--- src/rtl/env_mult_if.sv ---
`default_nettype none
// ============================================================================
//  Module      : env_mult_if
//  Description : Handshake/data bundle between an envelope stage (master)
//                and the env_mult serial multiplier (slave).
//                  start_i   - single-cycle multiply request
//                  wave_i    - signed waveform sample (WAVE_W)
//                  env_i     - unsigned envelope level (ENV_W)
//                  mix_clr_i - synchronous clear of the mix accumulator
//                  ready_o   - one-cycle "result valid" pulse
//                  busy_o    - multiplier occupied (MULT or DONE)
//                  product_o - signed scaled product (WAVE_W)
//                  mix_o     - signed accumulated mix (WAVE_W+2)
//  Revision    : 1.0 - initial release
// ============================================================================
interface env_mult_if #(
    parameter int WAVE_W = 12,
    parameter int ENV_W  = 8
);
    logic                     start_i;
    logic signed [WAVE_W-1:0] wave_i;
    logic        [ENV_W-1:0]  env_i;
    logic                     mix_clr_i;
    logic                     ready_o;
    logic                     busy_o;
    logic signed [WAVE_W-1:0] product_o;
    logic signed [WAVE_W+1:0] mix_o;

    modport master (
        output start_i, wave_i, env_i, mix_clr_i,
        input  ready_o, busy_o, product_o, mix_o
    );

    modport slave (
        input  start_i, wave_i, env_i, mix_clr_i,
        output ready_o, busy_o, product_o, mix_o
    );
endinterface
`default_nettype wire

--- src/rtl/env_mult.sv ---
`default_nettype none
// ============================================================================
//  Module      : env_mult
//  Description : Serial shift-add multiplier scaling a signed waveform sample
//                by an unsigned envelope level. One envelope bit is consumed
//                per cycle (LSB first); the result is the exact product
//                arithmetically shifted right by ENV_W (floor rounding).
//                Optional mix accumulator compiled in by the macro
//                ENV_MULT_MIX_ACC_EN; without it mix_o is tied to zero.
//  Ports       : clk_i  - clock, rising edge
//                rst_ni - asynchronous active-low reset
//                bus    - env_mult_if.slave (start/operands in,
//                         ready/busy/product/mix out)
//  Revision    : 1.0 - initial release
// ============================================================================
module env_mult #(
    parameter int WAVE_W = 12,
    parameter int ENV_W  = 8
) (
    input  logic       clk_i,
    input  logic       rst_ni,
    env_mult_if.slave  bus
);

    localparam int FULL_W = WAVE_W + ENV_W;
    localparam int CNT_W  = $clog2(ENV_W + 1);

    localparam logic [CNT_W-1:0] C_LAST = CNT_W'(ENV_W - 1);

    localparam logic [1:0] S_IDLE = 2'd0;
    localparam logic [1:0] S_MULT = 2'd1;
    localparam logic [1:0] S_DONE = 2'd2;

    logic [1:0]               r_state;
    logic [1:0]               w_state_next;
    logic signed [FULL_W-1:0] r_mcand;     // sign-extended wave, shifted left each step
    logic [ENV_W-1:0]         r_mplier;    // envelope, shifted right each step
    logic signed [FULL_W-1:0] r_acc;       // partial sum
    logic [CNT_W-1:0]         r_cnt;
    logic signed [WAVE_W-1:0] r_product;

    logic                     w_accept;
    logic                     w_done_entry;
    logic signed [FULL_W-1:0] w_acc_next;
    logic signed [WAVE_W-1:0] w_prod_next;
    logic                     w_ready;
    logic                     w_busy;

    assign w_accept     = (r_state == S_IDLE) && bus.start_i;
    assign w_done_entry = (r_state == S_MULT) && (r_cnt == C_LAST);
    assign w_acc_next   = r_acc + (r_mplier[0] ? r_mcand : '0);
    // Upper WAVE_W bits of the full product == arithmetic shift right by ENV_W.
    assign w_prod_next  = w_acc_next[FULL_W-1:ENV_W];

    // ------------------------------------------------------------------
    // FSM: state register
    // ------------------------------------------------------------------
    always_ff @(posedge clk_i or negedge rst_ni) begin
        if (!rst_ni) begin
            r_state <= S_IDLE;
        end else begin
            r_state <= w_state_next;
        end
    end

    // ------------------------------------------------------------------
    // FSM: next-state logic. MULT length depends only on the counter,
    // never on operand values.
    // ------------------------------------------------------------------
    always_comb begin
        w_state_next = r_state;
        case (r_state)
            S_IDLE:  if (bus.start_i) w_state_next = S_MULT;
            S_MULT:  if (r_cnt == C_LAST) w_state_next = S_DONE;
            S_DONE:  w_state_next = S_IDLE;
            default: w_state_next = S_IDLE;
        endcase
    end

    // ------------------------------------------------------------------
    // FSM: outputs
    // ------------------------------------------------------------------
    always_comb begin
        w_ready = 1'b0;
        w_busy  = 1'b0;
        case (r_state)
            S_MULT:  w_busy = 1'b1;
            S_DONE: begin
                w_busy  = 1'b1;
                w_ready = 1'b1;
            end
            default: ;
        endcase
    end

    // ------------------------------------------------------------------
    // Datapath: operand latch, shift-add, product register
    // ------------------------------------------------------------------
    always_ff @(posedge clk_i or negedge rst_ni) begin
        if (!rst_ni) begin
            r_mcand   <= '0;
            r_mplier  <= '0;
            r_acc     <= '0;
            r_cnt     <= '0;
            r_product <= '0;
        end else if (w_accept) begin
            r_mcand  <= {{ENV_W{bus.wave_i[WAVE_W-1]}}, bus.wave_i};
            r_mplier <= bus.env_i;
            r_acc    <= '0;
            r_cnt    <= '0;
        end else if (r_state == S_MULT) begin
            r_acc    <= w_acc_next;
            r_mcand  <= r_mcand << 1;
            r_mplier <= r_mplier >> 1;
            r_cnt    <= r_cnt + 1'b1;
            if (w_done_entry) begin
                r_product <= w_prod_next;
            end
        end
    end

    assign bus.ready_o   = w_ready;
    assign bus.busy_o    = w_busy;
    assign bus.product_o = r_product;

`ifdef ENV_MULT_MIX_ACC_EN
    // ------------------------------------------------------------------
    // Mix accumulator: clear takes priority, then the new product is added
    // on the same edge so a coincident clear yields exactly the new product.
    // ------------------------------------------------------------------
    logic signed [WAVE_W+1:0] r_mix;
    logic signed [WAVE_W+1:0] w_prod_ext;

    assign w_prod_ext = {{2{w_prod_next[WAVE_W-1]}}, w_prod_next};

    always_ff @(posedge clk_i or negedge rst_ni) begin
        if (!rst_ni) begin
            r_mix <= '0;
        end else if (w_done_entry) begin
            r_mix <= (bus.mix_clr_i ? '0 : r_mix) + w_prod_ext;
        end else if (bus.mix_clr_i) begin
            r_mix <= '0;
        end
    end

    assign bus.mix_o = r_mix;
`else
    logic w_unused;
    assign w_unused  = bus.mix_clr_i;
    assign bus.mix_o = '0;
`endif

endmodule
`default_nettype wire

--- src/flat_wrapper.sv ---
// flat-port wrapper written by rule: the top's interface ports become plain ports
module env_mult_flat 
#(
    parameter int WAVE_W = 12,
    parameter int ENV_W  = 8
)
  (clk_i, rst_ni, bus_start_i, bus_wave_i, bus_env_i, bus_mix_clr_i, bus_ready_o, bus_busy_o, bus_product_o, bus_mix_o);
  env_mult_if #(.WAVE_W(WAVE_W), .ENV_W(ENV_W)) bus_i ();
  input  logic clk_i;
  input  logic rst_ni;
  input wire logic [$bits(bus_i.start_i)-1:0] bus_start_i;
  input wire logic [$bits(bus_i.wave_i)-1:0] bus_wave_i;
  input wire logic [$bits(bus_i.env_i)-1:0] bus_env_i;
  input wire logic [$bits(bus_i.mix_clr_i)-1:0] bus_mix_clr_i;
  output wire logic [$bits(bus_i.ready_o)-1:0] bus_ready_o;
  output wire logic [$bits(bus_i.busy_o)-1:0] bus_busy_o;
  output wire logic [$bits(bus_i.product_o)-1:0] bus_product_o;
  output wire logic [$bits(bus_i.mix_o)-1:0] bus_mix_o;
  assign bus_i.start_i = bus_start_i;
  assign bus_i.wave_i = bus_wave_i;
  assign bus_i.env_i = bus_env_i;
  assign bus_i.mix_clr_i = bus_mix_clr_i;
  assign bus_ready_o = bus_i.ready_o;
  assign bus_busy_o = bus_i.busy_o;
  assign bus_product_o = bus_i.product_o;
  assign bus_mix_o = bus_i.mix_o;
  env_mult #(.WAVE_W(WAVE_W), .ENV_W(ENV_W)) u_core (.clk_i(clk_i), .rst_ni(rst_ni), .bus(bus_i));
endmodule
--- config.mk ---
export PLATFORM = asap7
export DESIGN_NAME = env_mult_flat
export DESIGN_NICKNAME = d
export VERILOG_FILES = /design/src/rtl/env_mult_if.sv /design/src/rtl/env_mult.sv /design/src/flat_wrapper.sv
export SDC_FILE = /design/constraint.sdc
export NUM_CORES = 1
export LEC_CHECK = 0
export ABC_AREA = 1
export BUFFER_PORTS_ARGS = -buffer_cell BUFx2_ASAP7_75t_R
export CAP_MARGIN = 15
export CORE_MARGIN = 0.5
export CORE_UTILIZATION = 25
export CORNER = BC
export CTS_CLUSTER_DIAMETER = 25
export DETAILED_ROUTE_END_ITERATION = 10
export GPL_TIMING_DRIVEN = 1
export HOLD_SLACK_MARGIN = 15.0
export PLACE_DENSITY_LB_ADDON = 0.2
export SLEW_MARGIN = 40
export SYNTH_ARGS = -nofsm -noshare
export SYNTH_HDL_FRONTEND = slang
export SYNTH_SLANG_ARGS = --single-unit
--- constraint.sdc ---
# times in ps, capacitances in fF
create_clock -name clk_i -period 230 [get_ports clk_i]
set_clock_uncertainty 15 [all_clocks]
set_input_delay 23 -clock clk_i [delete_from_list [all_inputs] [get_ports clk_i]]
set_output_delay 23 -clock clk_i [all_outputs]
set_load 1 [all_outputs]
# == After elaboration in Yosys (flattened, before gate mapping) ==
# Index checks and enable logic that the tools add are counted.
# totals
ff_bits,66
latch_bits,0
ram_bits,0
romBits,0
out_inout_bits,28
word_cells,35
memories,0
# op_classes
addsub,2
mul,0
n_div,0
magnitude_cmp,0
eq_ne,5
shifts,0
n_mux,14
bitwise,1
reduce_logical,7
# op_table
op,n
$mux 20,5
$add 20x20->20,1
$mux 8,2
$mux 4,2
$add 4x1->4 const B,1
$eq 4x3->1 const B,1
$mux 2,2
$pmux 2 s2,1
$reduce_and 3->1,1
$eq 2x1->1 const B,1
$eq 2x2->1 const B,1
$logic_and 1x1->1,2
$logic_not 2->1,1
$mux 1,2
$ne 2x1->1 const B,1
$ne 2x2->1 const B,1
$reduce_and 2->1,1
$reduce_bool 2->1,1
$reduce_or 2->1,1
$not 1->1,1

# == Logic depth before layout (Yosys ltp) ==
# Gate-level depths: netlist of run 1.
# logic_depth
depth_word,4
ltp_mapped,12

# == Worst setup path after synthesis of run 1 ==
# No wires, ideal clock.
# synth_path
kind,reg-to-reg
from,reg u_core.r_mplier[0]
to,reg u_core.r_acc[12]
setup_time_ps,16.3
t_arrival_ps,227.5
required_ps,198.7
setup_slack_ps,-28.8
path_stages_with_launch,12
path_buffers,1
path_cell_list,DFFASRHQNx1 -> BUFx6f -> NOR2x1 -> NAND2x1 -> FAx1 -> NAND3x1 -> OAI21x1 -> NAND2x1 -> AOI21x1 -> NOR2x1 -> XOR2x2 -> OAI22x1
# synth_between
elab_chain_cells,4
# synth_lines
element,line,text
"start, declared",env_mult.sv:37,logic [ENV_W-1:0] r_mplier;
"start signal, assigned",env_mult.sv:108,r_mplier <= bus.env_i;
"start signal, assigned",env_mult.sv:114,r_mplier <= r_mplier >> 1;
$mux 20,env_mult.sv:51,assign w_acc_next = r_acc + (r_mplier[0] ? r_mcand : '0);
$add 20x20->20,env_mult.sv:51,
$mux 20,env_mult.sv:111,end else if (r_state == S_MULT) begin
$mux 20,env_mult.sv:106,end else if (w_accept) begin
"end signal, assigned",env_mult.sv:112,r_acc <= w_acc_next;
"end, declared",env_mult.sv:38,logic signed [FULL_W-1:0] r_acc;
# No other way between the ends. The select of a mux whose other input is x is not followed.
# A chain may end at the register's enable or synchronous reset.

# == Final worst setup path of run 1 ==
# layout_path
from,reg u_core.r_mplier[0]
to,reg u_core.r_product[2] (netlist: u_core.bus.product_o[2])
# layout_between
elab_chain_cells,2
# layout_lines
element,line,text
$mux 20,env_mult.sv:51,
$add 20x20->20,env_mult.sv:51,
"end signal, assigned",env_mult.sv:117,r_product <= w_prod_next;
"end, declared",env_mult.sv:40,logic signed [WAVE_W-1:0] r_product;
# No other way between the ends.

==> reports/metrics.csv, run 1 <==
metric,value,unit
status,"complete, but fails checks",
violated checks,setup timing,
largest family of logic cells by synthesized area,compound AO/OA/AOI/OAI gates,
GRT M2 Usage,0.1532,
gr busiest metal,M2,
gp weighted congestion,0.5221,
syn avg cell area,0.1297,um2
Min Hold Slack,18.39,ps
Clock Sinks,66,
adder-cell share of the synthesized area,0.003116,
crit path cell chain,BUFx10 > INVx2 > AO21x1 > INVx1 > NOR2x1 > AND2x2 > NAND2x1 > OAI21x1 > XNOR2x2 > NOR2x1 > AO21x1,
Post-Syn Area,65.51,um2
worst reg-to-reg path cell count,11,
"Seq/Total Area, Yosys",0.3819,
unrepaired setup endpoints after global routing,true,
Setup WS post-layout,-27.29,ps
area share of the largest cell type after synthesis,0.3819,
crit path max-delay cell type,DFFASRHQNx1,
Layout Cells excl Fill,891,
gr usage total,0.06273,
simple-gate share of the synthesized area,0.2034,
first-pass GRT wire length,2.401,mm
reg2reg end,u_core.bus.product_o[2]$_DFFE_PN0P_,
Cell Rows,59,
htree depth,3,
DR vias,5093,
nets,793,
worst slew pin tran,56.62,ps
die outline height,17.19,um
DRC,0,
M3 wire len,709,um
M3 Use GR,0.1236,
die width,17.19,um
Compound-Gate Fraction of Synth Area,0.2395,
Total Wirelength,1.448,mm
io pins,52,
share of cells above drive strength 1,0.3739,
Layout area overhead,35.68,%
worst-skew pair later-pin latency,48,ps
Clock Root Buffer,BUFx4,
final hold vios,0,
pin count of the biggest net entering global routing,28,
final instance area,88.88,um2
M4 wire len,74,um
WP depth,11,
R2R setup slack,-27,ps
worst min path class,input port to flop,
crit path from,u_core.r_mplier[0]$_DFFE_PN0P_,
Max clock buf depth,2,
CTS tree,built,
die area,295.4,um2
Num CTS Buffers,9,
grt M4 use,0.01418,
WL M2,636,um
Max Clk Rate,3.887,GHz
Util after Layout,0.3456,
first-pass detailed-route iteration total,4,
CP peak stage delay,43,ps
Ys Warns,1,
fin crit share,1.119,
"delay-heaviest family, CP",simple AND/OR/NAND/NOR gates,
ant diodes,0,
cell leakage power,47.36,nW
DR WL/cell,1.625,um
Worst R2R Start,u_core.r_mplier[0]$_DFFE_PN0P_,
Yosys reg bits,66,
Max Cap Viol,0,
crit path DAT,277,ps
largest area contributor in the netlist,DFFASRHQNx1,
Worst Path Required,249,ps
total power,3.632,mW
detailed router's first-iteration violation count,152,
crit start category,flop,
Netlist cell types,30,
vias in the first global route,5010,
dpl hpwl,1.101,mm
total global routing overflow,0,
cells after synthesis,505,
clock-pin slew on the worst setup and hold paths,18,ps
top post-synthesis cells by area,"DFFASRHQNx1 38%, NOR2x1 7.1%, INVx1 6.5%, XOR2x2 6.4%, NAND2x1 5.9%",
power per cell area,40870,nW/um2
Starting Density,0.2547,
placed insts,782,
min Tclk post-route,257.3,ps
Slew HR,0.8231,
port buffer count,36,
xor and xnor fraction of the mapped netlist area,0.06877,
crit end category,flop,
Slew Limit Fails,0,
crit path max fanout,17,
maximum vdd drop,0.006971,V
"Buf+Inv Stages, Crit Path",3,
Critical Path Sink,u_core.bus.product_o[2]$_DFFE_PN0P_,
placed cell areas,79.68,um2
Core Area,257.2,um2
Final ANT Viol Nets,0,
Final Setup Violations,27,
Crit Path Category,flop to flop,
routed vias/inst,5.716,
layout make-up:
type	count	area, um2
clock buffers	13	1.575
clock inverters	3	0.2479
fillers	1289	168.3
inverters	98	4.330
multi-input cells	310	34.32
flip-flops and latches	66	25.02
well taps	118	3.441
tie cells	80	3.499
repair buffers	203	16.45
layer usage:
| metal | vias to the layer above | share of wire |
|---|---|---|
| M7 | - | 0 |
| M6 | 0 | 0 |
| M5 | 0 | 0.019 |
| M4 | 35 | 0.051 |
| M3 | 194 | 0.49 |
| M2 | 2797 | 0.44 |
| M1 | 2067 | - |
registers in the layout, summed over array words and instances, names as in the netlist:
name,count
u_core.r_acc,20
u_core.r_mcand,20
u_core.bus.product_o,12
u_core.r_mplier,8
u_core.r_cnt,4
u_core.r_state,2
worst min-delay path by stage:
stage                   start                                  end  cells after the start
2_1_floorplan          rst_ni  u_core.bus.product_o[0]$_DFFE_PN0P_                      0
3_3_place_gp           rst_ni  u_core.bus.product_o[9]$_DFFE_PN0P_                      1
3_5_place_dp           rst_ni  u_core.bus.product_o[9]$_DFFE_PN0P_                      1
4_1_cts          bus_env_i[2]       u_core.r_mplier[2]$_DFFE_PN0P_                      6
5_1_grt        bus_wave_i[11]       u_core.r_mcand[19]$_DFFE_PN0P_                      5
6_report       bus_wave_i[11]       u_core.r_mcand[19]$_DFFE_PN0P_                      5
layout by cell type (no fill, tap or decap), types with 3 or more instances in the layout:
| master | Yosys | layout |
|---|---|---|
| NOR2x2 | 3 | 9 |
| BUFx6f | 1 | 6 |
| NAND3x1 | 4 | 4 |
| NOR2x1 | 53 | 47 |
| AO21x1 | 25 | 25 |
| AND2x2 | 19 | 17 |
| TIEHIx1 | 1 | 66 |
| BUFx2 | 27 | 123 |
| OA21x2 | 3 | 3 |
| INVx2 | 1 | 3 |
| TIELOx1 | 1 | 14 |
| BUFx4 | 0 | 9 |
| INVx1 | 97 | 95 |
| AOI21x1 | 33 | 33 |
| OAI22x1 | 3 | 3 |
| XOR2x2 | 26 | 26 |
| AND3x1 | 19 | 19 |
| NAND2x1 | 44 | 42 |
| OAI21x1 | 28 | 28 |
| AO22x1 | 4 | 3 |
| OR2x2 | 5 | 5 |
| AO32x1 | 14 | 14 |
| DFFASRHQNx1 | 66 | 66 |
| BUFx3 | 0 | 74 |
| AO221x1 | 21 | 21 |
cell usage after synthesis (all sizes together):
cell       count
AO21          26
AND3          19
TIELO          1
TIEHI          1
FA             1
AND2          19
INV           98
OAI22          3
DFFASRHQN     66
XOR2          27
AOI22          1
NAND2         44
OA21           3
OR2            5
NAND3          4
AOI21         33
BUF           29
OAI21         28
XNOR2          1
AO221         21
NOR2          56
AO22           4
AO32          14
AOI211         1
kinds of logic (layout without fill, tap and decap cells):
group,count (synthesis),after routing
buf+inv,127,317
simple gates,147,147
compound gates,134,134
other cells,2,80
fa+ha+maj,1,1
flops,66,66
xor+xnor,28,28
what timing repair did:
action                     4_1_cts  5_1_grt
hold buffers                    86        0
setup buffers                    3        4
hold endpoints to repair        96        0
setup endpoints to repair       27       28
gates resized for setup          7        1
pin swaps                        2        2
where the power goes:
group / total, mW / internal (mW) / leakage [nW] / switching (mW)
sequential: 0.850 / 0.726 / 7.49 / 0.124
clock: 0.345 / 0.175 / 1.44 / 0.170
combinational: 2.44 / 1.20 / 38.4 / 1.23
worst reg2reg max path: stages, from the launching register on:
cell,delay (ps)
DFFASRHQNx1,43
BUFx10,25
INVx2,17
AO21x1,18
INVx1,8
NOR2x1,17
AND2x2,22
NAND2x1,9
OAI21x1,18
XNOR2x2,33
NOR2x1,8
AO21x1,12
stage by stage:
step / setup slack, ps / setup TNS (ps)
after floorplan: -21.42 / -336.2
after global placement: -29.20 / -522.3
after detailed placement: -29.67 / -569.3
after CTS: -28.63 / -548.3
after global routing: -36.95 / -774.0
final: -27.29 / -535.8
Power figures use the tool's default switching activity.
==> run 2: changes to the inputs <==
ABC_AREA = not set   (was 1)
==> reports/metrics.csv, run 2 <==
metric,value,unit,change
Clock Root Buffer,BUFx4,,unchanged
share of cells above drive strength 1,0.4977,,was 0.3739
crit path max-delay cell type,DFFASRHQNx1,,unchanged
DRC,0,,unchanged
power per cell area,50370,nW/um2,was 40870 nW/um2
Slew HR,0.7018,,was 0.8231
placed insts,885,,was 782
status,"complete, but fails checks",,unchanged
gp weighted congestion,0.5647,,was 0.5221
gr usage total,0.07249,,was 0.06273
DR vias,6515,,was 5093
Layout Cells excl Fill,998,,was 891
area share of the largest cell type after synthesis,0.3231,,was 0.3819
crit path max fanout,4,,was 17
crit end category,flop,,unchanged
vias in the first global route,6137,,was 5010
xor and xnor fraction of the mapped netlist area,0.08322,,was 0.06877
final instance area,103.7,um2,was 88.88 um2
Yosys reg bits,66,,unchanged
port buffer count,36,,unchanged
M4 wire len,87,um,was 74 um
gr busiest metal,M2,,unchanged
maximum vdd drop,0.008887,V,was 0.006971 V
Layout area overhead,33.97,%,was 35.68%
Starting Density,0.2514,,was 0.2547
first-pass detailed-route iteration total,4,,unchanged
fin crit share,1.304,,was 1.119
die width,18.60,um,was 17.19 um
most frequent cells in the layout,"124 x BUFx2, 117 x BUFx3, 66 x DFFASRHQNx1, 66 x TIEHIx1, 52 x INVx1",,"was 123 x BUFx2, 95 x INVx1, 74 x BUFx3, 66 x DFFASRHQNx1, 66 x TIEHIx1"
largest family of logic cells by synthesized area,compound AO/OA/AOI/OAI gates,,unchanged
crit path DAT,320,ps,was 277 ps
"commonest non-fill, non-tap cell in the layout",BUFx2,,unchanged
placed cell areas,94.04,um2,was 79.68 um2
most common cell in the netlist,BUFx2,,was INVx1
unrepaired setup endpoints after global routing,true,,unchanged
CP peak stage delay,53,ps,was 43 ps
Slew Limit Fails,0,,unchanged
final hold vios,0,,unchanged
worst min path class,input port to async pin,,was input port to flop
min Tclk post-route,299.9,ps,was 257.3 ps
adder-cell share of the synthesized area,0.02805,,was 0.003116
pin count of the biggest net entering global routing,39,,was 28
Max Cap Viol,0,,unchanged
dpl hpwl,1.413,mm,was 1.101 mm
largest area contributor in the netlist,DFFASRHQNx1,,unchanged
die outline height,18.60,um,was 17.19 um
detailed router's first-iteration violation count,162,,was 152
Max Clk Rate,3.335,GHz,was 3.887 GHz
async set-reset flop share out of synthesis,1.000,,unchanged
Worst Path Required,250,ps,was 249 ps
"Seq/Total Area, Yosys",0.3231,,was 0.3819
Synth Flop Type,DFFASRHQNx1,,unchanged
Compound-Gate Fraction of Synth Area,0.2653,,was 0.2395
Setup WS post-layout,-69.89,ps,was -27.29 ps
grt M4 use,0.01405,,was 0.01418
syn avg cell area,0.1326,um2,was 0.1297 um2
Netlist cell types,39,,was 30
crit start category,flop,,unchanged
total global routing overflow,0,,unchanged
top post-synthesis cells by area,"DFFASRHQNx1 32%, XNOR2x2 7.5%, BUFx2 6.5%, AO21x1 5.5%, NOR2x1 3.6%",,"was DFFASRHQNx1 38%, NOR2x1 7.1%, INVx1 6.5%, XOR2x2 6.4%, NAND2x1 5.9%"
Ys Warns,1,,unchanged
GRT M2 Usage,0.1683,,was 0.1532
Core Area,308.0,um2,was 257.2 um2
die area,345.9,um2,was 295.4 um2
most frequent cells after synthesis,"69 x BUFx2, 66 x DFFASRHQNx1, 53 x INVx1, 49 x AO21x1, 36 x XNOR2x2",,"was 97 x INVx1, 66 x DFFASRHQNx1, 53 x NOR2x1, 44 x NAND2x1, 33 x AOI21x1"
WL M2,837,um,was 636 um
Num CTS Buffers,9,,unchanged
Total Wirelength,1.999,mm,was 1.448 mm
clock-pin slew on the worst setup and hold paths,19,ps,was 18 ps
crit path cell chain,BUFx6f > BUFx6f > BUFx6f > OA21x2 > OR4x1 > OA31x2 > OA21x2 > OR4x1 > OA211x2 > XNOR2x1 > AO32x1,,was BUFx10 > INVx2 > AO21x1 > INVx1 > NOR2x1 > AND2x2 > NAND2x1 > OAI21x1 > XNOR2x2 > NOR2x1 > AO21x1
cell leakage power,60.56,nW,was 47.36 nW
Worst R2R Start,u_core.r_mplier[0]$_DFFE_PN0P_,,unchanged
M3 wire len,1.037,mm,was 709 um
htree depth,3,,unchanged
worst slew pin tran,95.44,ps,was 56.62 ps
DR WL/cell,2.003,um,was 1.625 um
Util after Layout,0.3368,,was 0.3456
Max clock buf depth,2,,unchanged
violated checks,setup timing,,unchanged
Final ANT Viol Nets,0,,unchanged
Clock Sinks,66,,unchanged
Setup TNS Final,-1632,ps,was -535.8 ps
Crit Path Category,flop to flop,,unchanged
Post-Syn Area,77.43,um2,was 65.51 um2
CTS tree,built,,unchanged
crit path from,u_core.r_mplier[0]$_DFFE_PN0P_,,unchanged
Cell Rows,65,,was 59
M3 Use GR,0.1528,,was 0.1236
Final Setup Violations,28,,was 27
worst-skew pair later-pin latency,49,ps,was 48 ps
CP most frequent cell,BUFx6f,,
cells after synthesis,584,,was 505
simple-gate share of the synthesized area,0.2002,,was 0.2034
ant diodes,0,,unchanged
io pins,52,,unchanged
nets,888,,was 793
routed vias/inst,6.528,,was 5.716
first-pass GRT wire length,3.125,mm,was 2.401 mm
total power,5.225,mW,was 3.632 mW
run 2: cell count changes after synthesis, sizes merged, moves of 20 or more:
cell	previous run	this run
INV	98	53
XNOR2	1	38
AO21	26	49
OR3	0	32
NOR2	56	32
AO221	21	0
AOI21	33	13
XOR2	27	2
OR2	5	29
NAND2	44	9
BUF	29	72
run 2: through the flow:
| stage | worst slack, ps | hold WS, ps |
|---|---|---|
| finish | -69.89 | 14.34 |
| global route | -76.48 | 16.21 |
| CTS | -65.81 | 15.23 |
| detailed placement | -68.98 | 22.68 |
| global placement | -65.90 | 22.44 |
| floorplan | -130.0 | -8.904 |
run 2: cells by family (layout without fill, tap and decap cells):
kind of cell / after synthesis / count (layout)
AO/OA/AOI/OAI: 169 / 169
XOR/XNOR: 40 / 40
adder cells (fa/ha/maj): 16 / 16
buffers and inverters: 125 / 331
flip-flops: 66 / 66
other: 2 / 80
AND/OR/NAND/NOR: 166 / 166
run 2: worst paths after layout:
| check | to | slack, ps | depth (start not counted) |
|---|---|---|---|
| hold / removal | u_core.r_acc[13]$_DFFE_PN0P_ | 14 | 5 |
| max in group asynchronous | u_core.r_acc[2]$_DFFE_PN0P_ | 157 | 5 |
| setup / recovery | u_core.r_acc[17]$_DFFE_PN0P_ | -70 | 11 |
| setup reg to reg | u_core.r_acc[17]$_DFFE_PN0P_ | -70 | 11 |
| min in group clk_i | u_core.r_mplier[5]$_DFFE_PN0P_ | 15 | 5 |
| hold reg to reg | u_core.r_mplier[2]$_DFFE_PN0P_ | 24 | 1 |
run 2: area by class of cell:
type	count	area (um2)
Tap cell	130	3.791
Clock inverter	5	0.4374
Tie cell	80	3.499
Fill cell	1534	204.3
Multi-Input combinational cell	391	44.82
Inverter	53	2.333
Sequential cell	66	25.02
Clock buffer	11	1.327
Timing Repair Buffer	262	22.51
run 2: report_power, final:
part / internal, mW / total (mW) / switching, mW
Combinational: 2.25 / 3.92 / 1.67
Sequential: 0.752 / 0.960 / 0.208
Clock: 0.156 / 0.345 / 0.190
run 2: routing by layer:
layer | part of all wire | vias up
M6 | 0 | 0
M7 | 0 | -
M2 | 0.42 | 3715
M3 | 0.52 | 241
M4 | 0.044 | 43
M1 | - | 2516
M5 | 0.018 | 0
run 2: repair_timing:
| action | in CTS | in global routing |
|---|---|---|
| hold buffers | 88 | 0 |
| resized for setup | 14 | 5 |
| setup buffers | 9 | 2 |
| endpoints found under the setup margin | 29 | 33 |
| hold endpoints to repair | 74 | 0 |
| pin swaps | 29 | 16 |
run 2: critical path: cells and delay by family, from the launching register on:
family / cells / cell delay [ps]
compound gates: 5 / 106
xor+xnor: 1 / 11
buf+inv: 3 / 47
flops: 1 / 53
simple gates: 2 / 52
